File: config.mk
export PLATFORM = ihp-sg13g2
export DESIGN_NAME = mrv1_mul_fu_sched
export DESIGN_NICKNAME = d
export VERILOG_FILES = /design/src/rtl/mrv1_pkg.sv /design/src/rtl/mrv1_rr_arbiter.sv /design/src/rtl/mrv1_mul_fu_sched.sv
export SDC_FILE = /design/constraint.sdc
export NUM_CORES = 1
export LEC_CHECK = 0
export BUFFER_PORTS_ARGS = -buffer_cell sg13g2_buf_2
export CAP_MARGIN = 0
export CORE_MARGIN = 18
export CORE_UTILIZATION = 40
export CTS_BUF_LIST = sg13g2_buf_4
export CTS_CLUSTER_SIZE = 8
export DETAILED_ROUTE_END_ITERATION = 8
export HOLD_SLACK_MARGIN = 0.1
export PLACE_DENSITY = 0.75
export SYNTH_ARGS = -nofsm -noshare
export SYNTH_HDL_FRONTEND = slang
export SYNTH_HIERARCHICAL = 1
export SYNTH_SLANG_ARGS = --single-unit
File: constraint.sdc
create_clock -name clk_i -period 2.32 [get_ports clk_i]
set_clock_uncertainty 0.1 [all_clocks]
set_input_delay 0.232 -clock clk_i [delete_from_list [all_inputs] [get_ports clk_i]]
set_output_delay 0.232 -clock clk_i [all_outputs]
set_load 0.01 [all_outputs]
File: src/rtl/mrv1_pkg.sv
// Shared types for the mrv1 multiply/divide scheduling slice.
package mrv1_pkg;

   localparam int MUL_FU_OP_WIDTH = 3;

   typedef enum logic [MUL_FU_OP_WIDTH-1:0] {
      MUL, MULH, MULHSU, MULHU, DIV, DIVU, REM, REMU
   } mrv_mul_fu_op_e;

   typedef enum logic [1:0] {
      IDLE, ISSUE, WAIT, RESP
   } mrv1_mul_sched_state_e;

endpackage

File: src/rtl/mrv1_rr_arbiter.sv
// Combinational round-robin arbiter: zero latency, no backpressure of its own.
// Searches upward from last_i+1 with wrap; the pointer register belongs to the caller.
module mrv1_rr_arbiter #(
   parameter int NUM_REQ_P = 4,
   localparam int IDX_W_LP = $clog2(NUM_REQ_P)
) (
   input  logic [NUM_REQ_P-1:0] req_i,
   input  logic [IDX_W_LP-1:0]  last_i,
   output logic [NUM_REQ_P-1:0] gnt_o,
   output logic [IDX_W_LP-1:0]  idx_o
);

   logic [IDX_W_LP-1:0] cand;
   logic                found;

   always_comb begin
      gnt_o = '0;
      idx_o = '0;
      found = 1'b0;
      cand  = '0;
      // Offset 1..N visits last_i+1 first and last_i itself last.
      for (int i = 1; i <= NUM_REQ_P; i++) begin
         cand = IDX_W_LP'((int'(last_i) + i) % NUM_REQ_P);
         if (!found && req_i[cand]) begin
            found        = 1'b1;
            idx_o        = cand;
            gnt_o[cand]  = 1'b1;
         end
      end
   end

endmodule

File: src/rtl/mrv1_mul_fu_sched.sv
// Round-robin scheduler for the shared non-pipelined mul/div FU, one op in flight.
// Grant at cycle 0, FU request at 1, writeback the cycle after FU done; holds on fu_rdy_i / wb_ready_i low.
module mrv1_mul_fu_sched
   import mrv1_pkg::*;
#(
   parameter int DATA_WIDTH_P  = 32,
   parameter int ITAG_WIDTH_P  = 3,
   parameter int NUM_THREADS_P = 4,
   localparam int TID_WIDTH_LP = $clog2(NUM_THREADS_P)
) (
   input  logic                                        clk_i,
   input  logic                                        rst_ni,
   input  logic [NUM_THREADS_P-1:0]                    req_valid_i,
   output logic [NUM_THREADS_P-1:0]                    req_ready_o,
   input  mrv_mul_fu_op_e [NUM_THREADS_P-1:0]          req_opc_i,
   input  logic [NUM_THREADS_P-1:0][DATA_WIDTH_P-1:0]  req_src0_i,
   input  logic [NUM_THREADS_P-1:0][DATA_WIDTH_P-1:0]  req_src1_i,
   input  logic [NUM_THREADS_P-1:0][DATA_WIDTH_P-1:0]  req_src2_i,
   input  logic [NUM_THREADS_P-1:0][ITAG_WIDTH_P-1:0]  req_itag_i,
   input  logic [NUM_THREADS_P-1:0]                    flush_i,
   output logic                                        fu_req_o,
   input  logic                                        fu_rdy_i,
   output mrv_mul_fu_op_e                              fu_opc_o,
   output logic [DATA_WIDTH_P-1:0]                     fu_src0_o,
   output logic [DATA_WIDTH_P-1:0]                     fu_src1_o,
   output logic [DATA_WIDTH_P-1:0]                     fu_src2_o,
   output logic [ITAG_WIDTH_P-1:0]                     fu_itag_o,
   output logic [TID_WIDTH_LP-1:0]                     fu_tid_o,
   input  logic                                        fu_done_i,
   input  logic [DATA_WIDTH_P-1:0]                     fu_res_i,
   input  logic [ITAG_WIDTH_P-1:0]                     fu_itag_i,
   input  logic [TID_WIDTH_LP-1:0]                     fu_tid_i,
   output logic                                        wb_valid_o,
   input  logic                                        wb_ready_i,
   output logic [DATA_WIDTH_P-1:0]                     wb_data_o,
   output logic [ITAG_WIDTH_P-1:0]                     wb_itag_o,
   output logic [TID_WIDTH_LP-1:0]                     wb_tid_o,
   output logic                                        busy_o
);

   typedef struct packed {
      mrv_mul_fu_op_e            opc;
      logic [DATA_WIDTH_P-1:0]   src0;
      logic [DATA_WIDTH_P-1:0]   src1;
      logic [DATA_WIDTH_P-1:0]   src2;
      logic [ITAG_WIDTH_P-1:0]   itag;
   } op_t;

   mrv1_mul_sched_state_e        state_q;
   op_t                          op_q;
   logic [TID_WIDTH_LP-1:0]      tid_q;
   logic [TID_WIDTH_LP-1:0]      rr_ptr_q;
   logic [DATA_WIDTH_P-1:0]      res_q;
   logic                         kill_q;

   logic [NUM_THREADS_P-1:0]     eligible;
   logic [NUM_THREADS_P-1:0]     grant;
   logic [TID_WIDTH_LP-1:0]      grant_idx;
   logic                         grant_vld;
   logic                         flush_cur;

   assign eligible  = req_valid_i & ~flush_i;
   assign grant_vld = |grant;
   assign flush_cur = flush_i[tid_q];

   mrv1_rr_arbiter #(
      .NUM_REQ_P (NUM_THREADS_P)
   ) u_arb (
      .req_i  (eligible),
      .last_i (rr_ptr_q),
      .gnt_o  (grant),
      .idx_o  (grant_idx)
   );

   // Gated by rst_ni so no grant is advertised while the scheduler is held in reset.
   assign req_ready_o = (state_q == IDLE && rst_ni) ? grant : '0;

   assign fu_req_o   = (state_q == ISSUE);
   assign fu_opc_o   = op_q.opc;
   assign fu_src0_o  = op_q.src0;
   assign fu_src1_o  = op_q.src1;
   assign fu_src2_o  = op_q.src2;
   assign fu_itag_o  = op_q.itag;
   assign fu_tid_o   = tid_q;

   assign wb_valid_o = (state_q == RESP) && !flush_cur;
   assign wb_data_o  = res_q;
   assign wb_itag_o  = op_q.itag;
   assign wb_tid_o   = tid_q;

   assign busy_o     = (state_q != IDLE);

   always_ff @(posedge clk_i or negedge rst_ni) begin
      if (!rst_ni) begin
         state_q  <= IDLE;
         op_q     <= '0;
         tid_q    <= '0;
         rr_ptr_q <= TID_WIDTH_LP'(NUM_THREADS_P - 1);
         res_q    <= '0;
         kill_q   <= 1'b0;
      end else begin
         case (state_q)
            IDLE: begin
               if (grant_vld) begin
                  op_q.opc  <= req_opc_i[grant_idx];
                  op_q.src0 <= req_src0_i[grant_idx];
                  op_q.src1 <= req_src1_i[grant_idx];
                  op_q.src2 <= req_src2_i[grant_idx];
                  op_q.itag <= req_itag_i[grant_idx];
                  tid_q     <= grant_idx;
                  rr_ptr_q  <= grant_idx;
                  kill_q    <= 1'b0;
                  state_q   <= ISSUE;
               end
            end
            ISSUE: begin
               // A completed transfer cannot be recalled; a racing flush is remembered instead.
               if (fu_rdy_i) begin
                  kill_q  <= flush_cur;
                  state_q <= WAIT;
               end else if (flush_cur) begin
                  state_q <= IDLE;
               end
            end
            WAIT: begin
               kill_q <= kill_q | flush_cur;
               if (fu_done_i) begin
                  if (kill_q || flush_cur) begin
                     state_q <= IDLE;
                  end else begin
                     res_q   <= fu_res_i;
                     state_q <= RESP;
                  end
               end
            end
            RESP: begin
               if (flush_cur || wb_ready_i) begin
                  state_q <= IDLE;
               end
            end
            default: state_q <= IDLE;
         endcase
      end
   end

   a_done_tag_match: assert property (
      @(posedge clk_i) disable iff (!rst_ni)
      (state_q == WAIT && fu_done_i) |-> (fu_tid_i == tid_q && fu_itag_i == op_q.itag)
   );

endmodule

* Word level (Yosys, flattened, before mapping)
Index checks and enable logic that the tools add are counted.
** Word-level totals
- Register bits :: 141
- Input bits :: 458
- Output and inout port bits :: 148
** Cells by class
- $add $sub $neg :: 4
- Order comparisons :: 10
- Equal/unequal tests :: 8
- Muxes and demuxes :: 50
- Bitwise logic cells :: 7
- Reductions and logical operators :: 23
** Operators by type and width (number)
- binary-select mux 32 bit (select 2 bit) :: 3
- two-way mux 32 bit :: 3
- two-way mux 2 bit :: 10
- two-way mux 4 bit :: 5
- less-than comparator 2 x 3 -> 1 bit (second input constant) :: 6
- two-way mux 1 bit :: 14
- binary-select mux 3 bit (select 2 bit) :: 2
- bitwise OR 4 bit :: 3
- binary-select mux 1 bit (select 2 bit) :: 5
- logical AND 1 bit :: 9
- demux 1 bit (select 2 bit) :: 4
- >= comparator 2 x 1 -> 1 bit (second input constant) :: 4
- case mux 2 bit (4 select lines) :: 1
- two-way mux 3 bit :: 2
- AND reduction 3 bit :: 2
- adder 2 x 1 -> 2 bit (second input constant) :: 2
- adder 2 bit (second input constant) :: 2
- bitwise AND 4 bit :: 1
- == test 2 bit (second input constant) :: 2
- zero test 1 bit :: 4
- inequality test 2 x 1 -> 1 bit (second input constant) :: 2
- inequality test 2 bit (second input constant) :: 2
- NOT 4 bit :: 1
- AND reduction 4 bit :: 1
- 11 further kinds :: 12

* Logic depth before layout (Yosys ltp)
Gate-level depths: netlist of run 1.
- Word-level depth :: 17
- Mapped depth :: 12
- Depth with buffers taken out :: 8

* Hierarchy
The synthesis of run 1 kept the hierarchy.
** Modules (own cells, without submodules)
- mrv1_mul_fu_sched :: instances 1, cells each 470, area each 14248.4 um^2, sequential area each 6907.4 um^2
- mrv1_rr_arbiter :: instances 1, cells each 37, area each 330.2 um^2, sequential area each 0.0 um^2

* Worst setup path after synthesis of run 1
Ideal clock, no wire load.
- Path type :: input port to flip-flop
- From :: input req_valid_i[3]
- To :: register op_q, in the netlist fu_src1_o[0]
- Arrival :: 1.570 ns
- Slack :: 0.528 ns
- Cell stages on the path :: 8
- Buffers on the path :: 2
- Cells stage by stage :: nor2b_1 > nor2b_1 > a21oi_1 > o21ai_1 > buf_2 > buf_1 > mux4_1 > mux2_1
** Between the ends
- Word-level cells in the longest chain between the ends :: 15
- Elaborated cells on any way between the ends :: 33
- Those cells by class :: 21 x mux; 4 x bitwise; 8 x reduce/logical
** RTL lines
- from (decl) :: line mrv1_mul_fu_sched.sv:13 : input logic [NUM_THREADS_P-1:0] req_valid_i,
- bitwise AND 4 bit * :: line mrv1_mul_fu_sched.sv:62 : assign eligible = req_valid_i & ~flush_i;
- binary-select mux 1 bit (select 2 bit) :: line mrv1_rr_arbiter.sv:24 : if (!found && req_i[cand]) begin
- two-way mux 1 bit (implied by the code) :: line mrv1_rr_arbiter.sv:24
- two-way mux 1 bit :: line mrv1_rr_arbiter.sv:24
- zero test 1 bit :: line mrv1_rr_arbiter.sv:24
- logical AND 1 bit :: line mrv1_rr_arbiter.sv:24
- two-way mux 1 bit :: line mrv1_rr_arbiter.sv:24
- zero test 1 bit :: line mrv1_rr_arbiter.sv:24
- logical AND 1 bit :: line mrv1_rr_arbiter.sv:24
- two-way mux 1 bit :: line mrv1_rr_arbiter.sv:24
- zero test 1 bit :: line mrv1_rr_arbiter.sv:24
- logical AND 1 bit :: line mrv1_rr_arbiter.sv:24
- two-way mux 2 bit * :: line mrv1_rr_arbiter.sv:24
- via grant_idx[0] :: line mrv1_mul_fu_sched.sv:58 : logic [TID_WIDTH_LP-1:0] grant_idx;
- binary-select mux 32 bit (select 2 bit) * :: line mrv1_mul_fu_sched.sv:107 : op_q.src1 <= req_src1_i[grant_idx];
- two-way mux 32 bit (implied by the code) * :: line mrv1_mul_fu_sched.sv:107
- to (decl) :: line mrv1_mul_fu_sched.sv:50 : op_t op_q;
The timed path passes the listed nets; every way through them passes the cells marked *. The select of a mux whose other input is x is not followed.
A chain may end at the register's enable or synchronous reset.

* Worst setup path in the final report of run 1
- From :: register rr_ptr_q[1]
- To :: register op_q, in the netlist fu_src2_o[6]
** Between the ends
- Word-level cells in the longest chain between the ends :: 15
- Elaborated cells on any way between the ends :: 56
- Those cells by class :: 4 x add/sub; 8 x order compare; 29 x mux; 3 x bitwise; 12 x reduce/logical
** RTL lines
- from (decl) :: line mrv1_mul_fu_sched.sv:52 : logic [TID_WIDTH_LP-1:0] rr_ptr_q;
- from (signal assigned) :: line mrv1_mul_fu_sched.sv:98 : rr_ptr_q <= TID_WIDTH_LP'(NUM_THREADS_P - 1);
- from (signal assigned) :: line mrv1_mul_fu_sched.sv:111 : rr_ptr_q <= grant_idx;
- adder 2 x 1 -> 2 bit :: line mrv1_rr_arbiter.sv:23 : cand = IDX_W_LP'((int'(last_i) + i) % NUM_REQ_P);
- binary-select mux 1 bit (select 2 bit) :: line mrv1_rr_arbiter.sv:24
- two-way mux 1 bit (implied by the code) :: line mrv1_rr_arbiter.sv:24
- two-way mux 1 bit :: line mrv1_rr_arbiter.sv:24
- zero test 1 bit :: line mrv1_rr_arbiter.sv:24
- logical AND 1 bit :: line mrv1_rr_arbiter.sv:24
- two-way mux 1 bit :: line mrv1_rr_arbiter.sv:24
- zero test 1 bit :: line mrv1_rr_arbiter.sv:24
- logical AND 1 bit :: line mrv1_rr_arbiter.sv:24
- two-way mux 1 bit :: line mrv1_rr_arbiter.sv:24
- zero test 1 bit :: line mrv1_rr_arbiter.sv:24
- logical AND 1 bit :: line mrv1_rr_arbiter.sv:24
- two-way mux 2 bit * :: line mrv1_rr_arbiter.sv:24
- via grant_idx[1] :: line mrv1_mul_fu_sched.sv:58
- binary-select mux 32 bit (select 2 bit) * :: line mrv1_mul_fu_sched.sv:108 : op_q.src2 <= req_src2_i[grant_idx];
- two-way mux 32 bit (implied by the code) * :: line mrv1_mul_fu_sched.sv:108
Marked as above.

==> results of run 1 <==
## logic make-up (layout without fill, tap and decap cells)
logic type | after synthesis | in the layout | synth area share
AND/OR/NAND/NOR | 42 | 42 | 0.0256
flip-flops | 141 | 141 | 0.474
AO/OA/AOI/OAI | 24 | 24 | 0.0158
multiplexers | 240 | 240 | 0.440
buffers and inverters | 60 | 1005 | 0.0446
## stage by stage
step / cells / hold WS [ns] / worst slack, ns / TNS [ns]
3_5_place_dp: 1158 / 0.201 / 0.119 / 0
6_report: 1452 / 0.130 / 0.0734 / 0
2_1_floorplan: 507 / 0.181 / 0.528 / 0
3_3_place_gp: 1157 / 0.194 / 0.188 / 0
5_1_grt: 1452 / 0.0927 / -0.0266 / -0.0553
4_1_cts: 1419 / 0.100 / 0.0606 / 0
## layout by cell type (no fill, tap or decap), drive strengths merged
cell type and n:
a21o 1, or2 1, or3 1, a221oi 1
dfrbpq 141, nand2b 5, nor3 1, mux2 137
o21ai 13, nand3 1, nor2 13, inv 25
and2 5, buf 748, a21oi 7, nand3b 1
a22oi 2, nor4 2, nor2b 6, nand2 6
dlygate4sd3 232, mux4 103
## timing repair
action                                 CTS  global route
hold buffers                           199            33
gates resized for setup                  0             7
setup buffers                            0             0
endpoints found under the hold margin  122            19
setup endpoints to repair                0            25
## power by group through the flow
| stage | sequential [uW] | clock [uW] | combinational, uW |
|---|---|---|---|
| 2_1_floorplan | 5610 | 0 | 2750 |
| 3_3_place_gp | 5440 | 0 | 4710 |
| 3_5_place_dp | 5460 | 0 | 4770 |
| 4_1_cts | 5440 | 1450 | 5360 |
| 5_1_grt | 5560 | 1580 | 5920 |
| 6_report | 5480 | 1450 | 5650 |
## worst max-delay path, stage by stage, from the launching register on
cell           delay [ns]
dfrbpq_1             0.18
inv_1                0.08
buf_2                0.13
nand2_1              0.08
a221oi_1             0.23
buf_2                0.15
buf_1                0.20
buf_2                0.22
mux4_1               0.19
dlygate4sd3_1        0.43
mux2_1               0.13
## cell type report
| cell class | instances | share of cell area |
|---|---|---|
| clock buffer | 49 | 0.0286 |
| clock inverter | 13 | 0.00284 |
| inverter | 12 | 0.00262 |
| multi-input combinational | 306 | 0.282 |
| sequential | 141 | 0.277 |
| timing repair buffer | 931 | 0.407 |
## flip-flops by register name (all words and copies together) (netlist names)
name,count
fu_src0_o,32
fu_src1_o,32
fu_src2_o,32
wb_data_o,32
fu_itag_o,3
fu_opc_o,3
fu_tid_o,2
rr_ptr_q,2
state_q,2
kill_q,1
## metal layers
layer   vias to the layer above  part of all wire
Metal5                        -          0.000017
Metal2                     4343              0.52
Metal3                      414              0.43
Metal4                        2             0.052
Metal1                     4085                 -
## worst max path at each step
| stage | to | slack [ns] |
|---|---|---|
| detailed placement | fu_src0_o[7] | 0.12 |
| global placement | fu_src1_o[9] | 0.19 |
| floorplan | fu_src1_o[0] | 0.53 |
| CTS | fu_src1_o[9] | 0.06 |
| finish | fu_src2_o[6] | 0.07 |
| global route | fu_src0_o[10] | -0.03 |
==> impl_metrics.tcl, run 1 <==
set metrics [dict create \
    synth.yosys.seq_area_share 0.474 \
    worst_slew_pin_slew_ns 0.348 \
    startpoint_of_the_worst_hold_path "req_src2_i[44]" \
    cp.arrival_ns 2.41 \
    timing.max_slew.rel_slack 0.861 \
    critPathRequiredTime_ns 2.49 \
    drt-initial-drc-count 700 \
    worst_setup_path_start_kind "flop" \
    dr_total_vias 8844 \
    yosys_register_bits 141 \
    antenna_violating_nets_post_route 0 \
    taps 0 \
    die_w_um 227 \
    run_status "complete, but fails checks" \
    core_area_um2 36000 \
    hold-path-endpoint "fu_src2_o[12]" \
    yosysUniqueCellTypes 28 \
    cp-startpoint "rr_ptr_q[1]" \
    drv_cap 0 \
    fmax_ghz 0.445 \
    use_metal2 0.318 \
    flow.area_growth_from_synthesis_pct 70.8 \
    timing.rr.end "fu_src2_o[6]" \
    die_height_um 227 \
    post_synth_instance_area_um2 14600 \
    maximum_fanout_encountered_on_the_critical_timing_path 8 \
    place_congestion 0.639 \
    clock_tree.buffer_depth 3 \
    wire_per_inst_um 39.9 \
    rrSetupSlack_ns 0.07 \
    grt_use_metal3 0.208 \
    power_density_nw_per_um2 505 \
    io_pins 606 \
    synthesis.yosys.warnings 4 \
    min_delay_path_depth 3 \
    synth_area_per_cell_um2 28.8 \
    globalRouteTotalUtil 0.129 \
    antenna_cells 0 \
    dr.pass1.iters 5 \
    timing.final.hold_violations 0 \
    drt-metal2-wl_um 30000 \
    area.sequential_um2 6910 \
    crit_type "reg -> reg" \
    end_kind "flop" \
    internal_power_uw 9330 \
    metal4_wirelength_um 3000 \
    detail_route.vias_per_cell 6.09 \
    power.share.clock 0.115 \
    floorplan.initialDensity 0.405 \
    p_sw_frac 0.258 \
    vdd.ir_drop.worst_mv 7.32 \
    cts-buffers-inserted 49 \
    leakagePower_uw 0.976 \
    grt_max_degree 17 \
    clk_latency_ns 0.39 \
    clock-root-buffer "buf_4" \
    nNetsFinal 1899 \
    postLayoutCellArea_um2 24900 \
    htree_num_levels 5 \
    overflow 0 \
    syn_nets 965 \
    utilization 0.691 \
    worst_setup_hold_path_clk_slew_ns 0.04 \
    synth_commonest_cells "141 x dfrbpq_1, 133 x mux2_1, 103 x mux4_1, 19 x buf_1, 19 x buf_2" \
    p_total_uw 12600 \
    yosys-top-cells-area "dfrbpq_1 47%, mux4_1 27%, mux2_1 17%, buf_2 1.2%, buf_1 0.95%" \
    sequentialPowerShare 0.436 \
    failed_checks "max-fanout violations" \
    critical_path.reg2reg.startpoint "rr_ptr_q[1]" \
    fanout_violations 1 \
    synthDominantCellAreaShare 0.474 \
    fill_cells 1435 \
    grt_first_pass_wirelength_um 73800 \
    hold_path_class "in -> reg" \
    grt_busiest_layer "Metal2" \
    report.final.setup_viol 0 \
    drive_above_1_share 0.481 \
    synth_ff_type "dfrbpq_1" \
    timing.final.crit_share 0.968 \
    clkSinkCount 141 \
    row_count 50 \
    pwr-share-comb 0.449 \
    postRouteWirelength_um 57900 \
    dpl_cell_area_um2 20300 \
    routed_metal3_length_um 24900 \
    number_of_antenna_violations_at_the_first_check_in_global_routing 0 \
    fp.dieArea_um2 51500 \
    yosys.cell_count.top_type "dfrbpq_1" \
    place.detailed.hpwl_um 39400 \
    reg2reg_depth 10 \
    multi_input_area_um2 7020 \
    p_sw_uw 3240 \
    synth_largest_area_cell "dfrbpq_1" \
    drc_errors 0 \
    min_period_ns 2.25 \
    gate_count_post_synth 507 \
    gr-usage-metal4 0.00349 \
    number_of_global_route_vias_before_repair 8936 \
    cts_tree "done" \
    drv_slew 0 \
    buffer_ports.inserted 600 \
]
(Power assumes the default switching activity.)
==> run 2: changes to the inputs <==
--- a/config.mk
+++ b/config.mk
@@ -8,12 +8,13 @@
 export BUFFER_PORTS_ARGS = -buffer_cell sg13g2_buf_2
 export CAP_MARGIN = 0
 export CORE_MARGIN = 18
-export CORE_UTILIZATION = 40
+export CORE_UTILIZATION = 45
 export CTS_BUF_LIST = sg13g2_buf_4
 export CTS_CLUSTER_SIZE = 8
 export DETAILED_ROUTE_END_ITERATION = 8
 export HOLD_SLACK_MARGIN = 0.1
-export PLACE_DENSITY = 0.75
+export PLACE_DENSITY = 0.84
+export SLEW_MARGIN = 10
 export SYNTH_ARGS = -nofsm -noshare
 export SYNTH_HDL_FRONTEND = slang
 export SYNTH_HIERARCHICAL = 1
==> impl_metrics.tcl, run 2 (same netlist as run 1, synthesis figures left out) <==
set metrics [dict create \
    antenna_cells 0 \
    reg2reg_depth 12 \
    dr_total_vias 9336 \
    worst_slew_pin_slew_ns 0.306 \
    clk_latency_ns 0.38 \
    critical_path.reg2reg.startpoint "rr_ptr_q[1]" \
    hold_path_class "in -> reg" \
    most_used_cells_in_the_layout_excluding_fill_and_tap_cells "621 x buf_2, 200 x dlygate4sd3_1, 141 x dfrbpq_1" \
    drive_above_1_share 0.488 \
    fanout_violations 1 \
    clock_tree.buffer_depth 3 \
    report.final.setup_viol 0 \
    fmax_ghz 0.450 \
    wire_per_inst_um 43.7 \
    globalRouteTotalUtil 0.157 \
    drv_slew 0 \
    drc_errors 0 \
    number_of_antenna_violations_at_the_first_check_in_global_routing 0 \
    cp-endpoint "fu_src2_o[29]" \
    core_area_um2 31900 \
    taps 0 \
    maximum_fanout_encountered_on_the_critical_timing_path 8 \
    place_congestion 0.663 \
    grt_max_degree 17 \
    cp-startpoint "rr_ptr_q[1]" \
    power_density_nw_per_um2 517 \
    cts-buffers-inserted 49 \
    overflow 0 \
    cts_tree "done" \
    place.detailed.hpwl_um 40000 \
    vdd.ir_drop.worst_mv 5.43 \
    detail_route.vias_per_cell 6.58 \
    critPathRequiredTime_ns 2.49 \
    final_cell_count_no_fill 1418 \
    leakagePower_uw 0.760 \
    grt_first_pass_wirelength_um 79300 \
    floorplan.initialDensity 0.457 \
    crit_type "reg -> reg" \
    row_count 47 \
    worst_setup_hold_path_clk_slew_ns 0.04 \
    antenna_violating_nets_post_route 0 \
    number_of_placed_cells_counting_well_taps 1153 \
    worst_setup_path_start_kind "flop" \
    end_kind "flop" \
    cp.arrival_ns 2.39 \
    fp.dieArea_um2 46700 \
    flow.area_growth_from_synthesis_pct 67.6 \
    timing.rr.end "fu_src2_o[29]" \
    run_status "complete, but fails checks" \
    clkSinkCount 141 \
    buffer_ports.inserted 600 \
    failed_checks "max-fanout violations" \
    dr.pass1.iters 5 \
    rrSetupSlack_ns 0.1 \
    postRouteWirelength_um 62000 \
    drv_cap 0 \
    io_pins 606 \
    die_height_um 216 \
    timing.final.hold_violations 0 \
    timing.max_slew.rel_slack 0.878 \
    nNetsFinal 1865 \
    timing.final.crit_share 0.958 \
    postLayoutCellArea_um2 24400 \
    fill_cells 1041 \
    die_w_um 216 \
    htree_num_levels 5 \
    number_of_global_route_vias_before_repair 9047 \
    clock-root-buffer "buf_4" \
    dpl_cell_area_um2 20400 \
    drt-initial-drc-count 786 \
    final_common_cell "buf_2" \
    min_period_ns 2.22 \
]
## run 2: changes by cell type in the layout (fill, tap and decap cells not counted)
| cell | delta |
|---|---|
| dlygate4sd3_1 | -32 |
| buf_2 | -9 |
| buf_8 | +7 |
| buf_1 | +4 |
| buf_4 | -4 |
## run 2: layout make-up
cell class	count	area [um2]	share of cell area
clock buffer	49	711	0.0291
timing repair buffer	897	9660	0.395
sequential	141	6910	0.283
inverter	12	65.3	0.00267
multi-input combinational	306	7020	0.287
clock inverter	13	70.8	0.00290
## run 2: per-layer routing
layer	track usage	wire length, um	vias to the layer above	share of wire
Metal4	0.0166	5500	14	0.089
Metal2	0.390	30300	4630	0.49
Metal5	0	85	-	0.0014
Metal3	0.237	26100	669	0.42
Metal1	-	-	4023	-
## run 2: worst min path at each step
stage / start / to / slack [ns] / cells after the start
floorplan: rr_ptr_q[0] / rr_ptr_q[0] / 0.18 / 2
global placement: rr_ptr_q[1] / rr_ptr_q[1] / 0.19 / 2
detailed placement: rr_ptr_q[0] / rr_ptr_q[0] / 0.21 / 2
CTS: req_src2_i[52] / fu_src2_o[20] / 0.10 / 3
global route: req_src1_i[100] / fu_src1_o[4] / 0.08 / 3
finish: req_src1_i[100] / fu_src1_o[4] / 0.12 / 3
## run 2: timing repair
item / 4_1_cts / 5_1_grt
setup buffers: 0 / 3
hold buffers: 153 / 47
resized for setup: 0 / 0
endpoints found under the setup margin: 0 / 7
hold endpoints to repair: 98 / 25
## run 2: power by group
group	switching [uW]	total [uW]	internal, uW
combinational	2200	5620	3420
sequential	534	5540	5000
clock	703	1490	788
## run 2: critical path, stage by stage (launching register included)
cell and delay (ns):
dfrbpq_1 0.19, inv_1 0.09, buf_1 0.16, nand2_1 0.09
a221oi_1 0.14, buf_2 0.13, buf_8 0.10, buf_8 0.09
buf_2 0.09, buf_1 0.22, mux4_1 0.20, dlygate4sd3_1 0.39
mux2_1 0.11
## run 2: stage by stage
stage	utilization	total power [uW]	hold slack, ns	setup TNS, ns	worst slack, ns
final	0.766	12600	0.117	0	0.0975
after global routing	0.766	13100	0.0781	-0.0166	-0.0166
after CTS	0.741	12100	0.101	0	0.122
after detailed placement	0.638	10300	0.206	0	0.151
after global placement	0.638	10200	0.193	0	0.231
after floorplan	-	8350	0.181	0	0.528
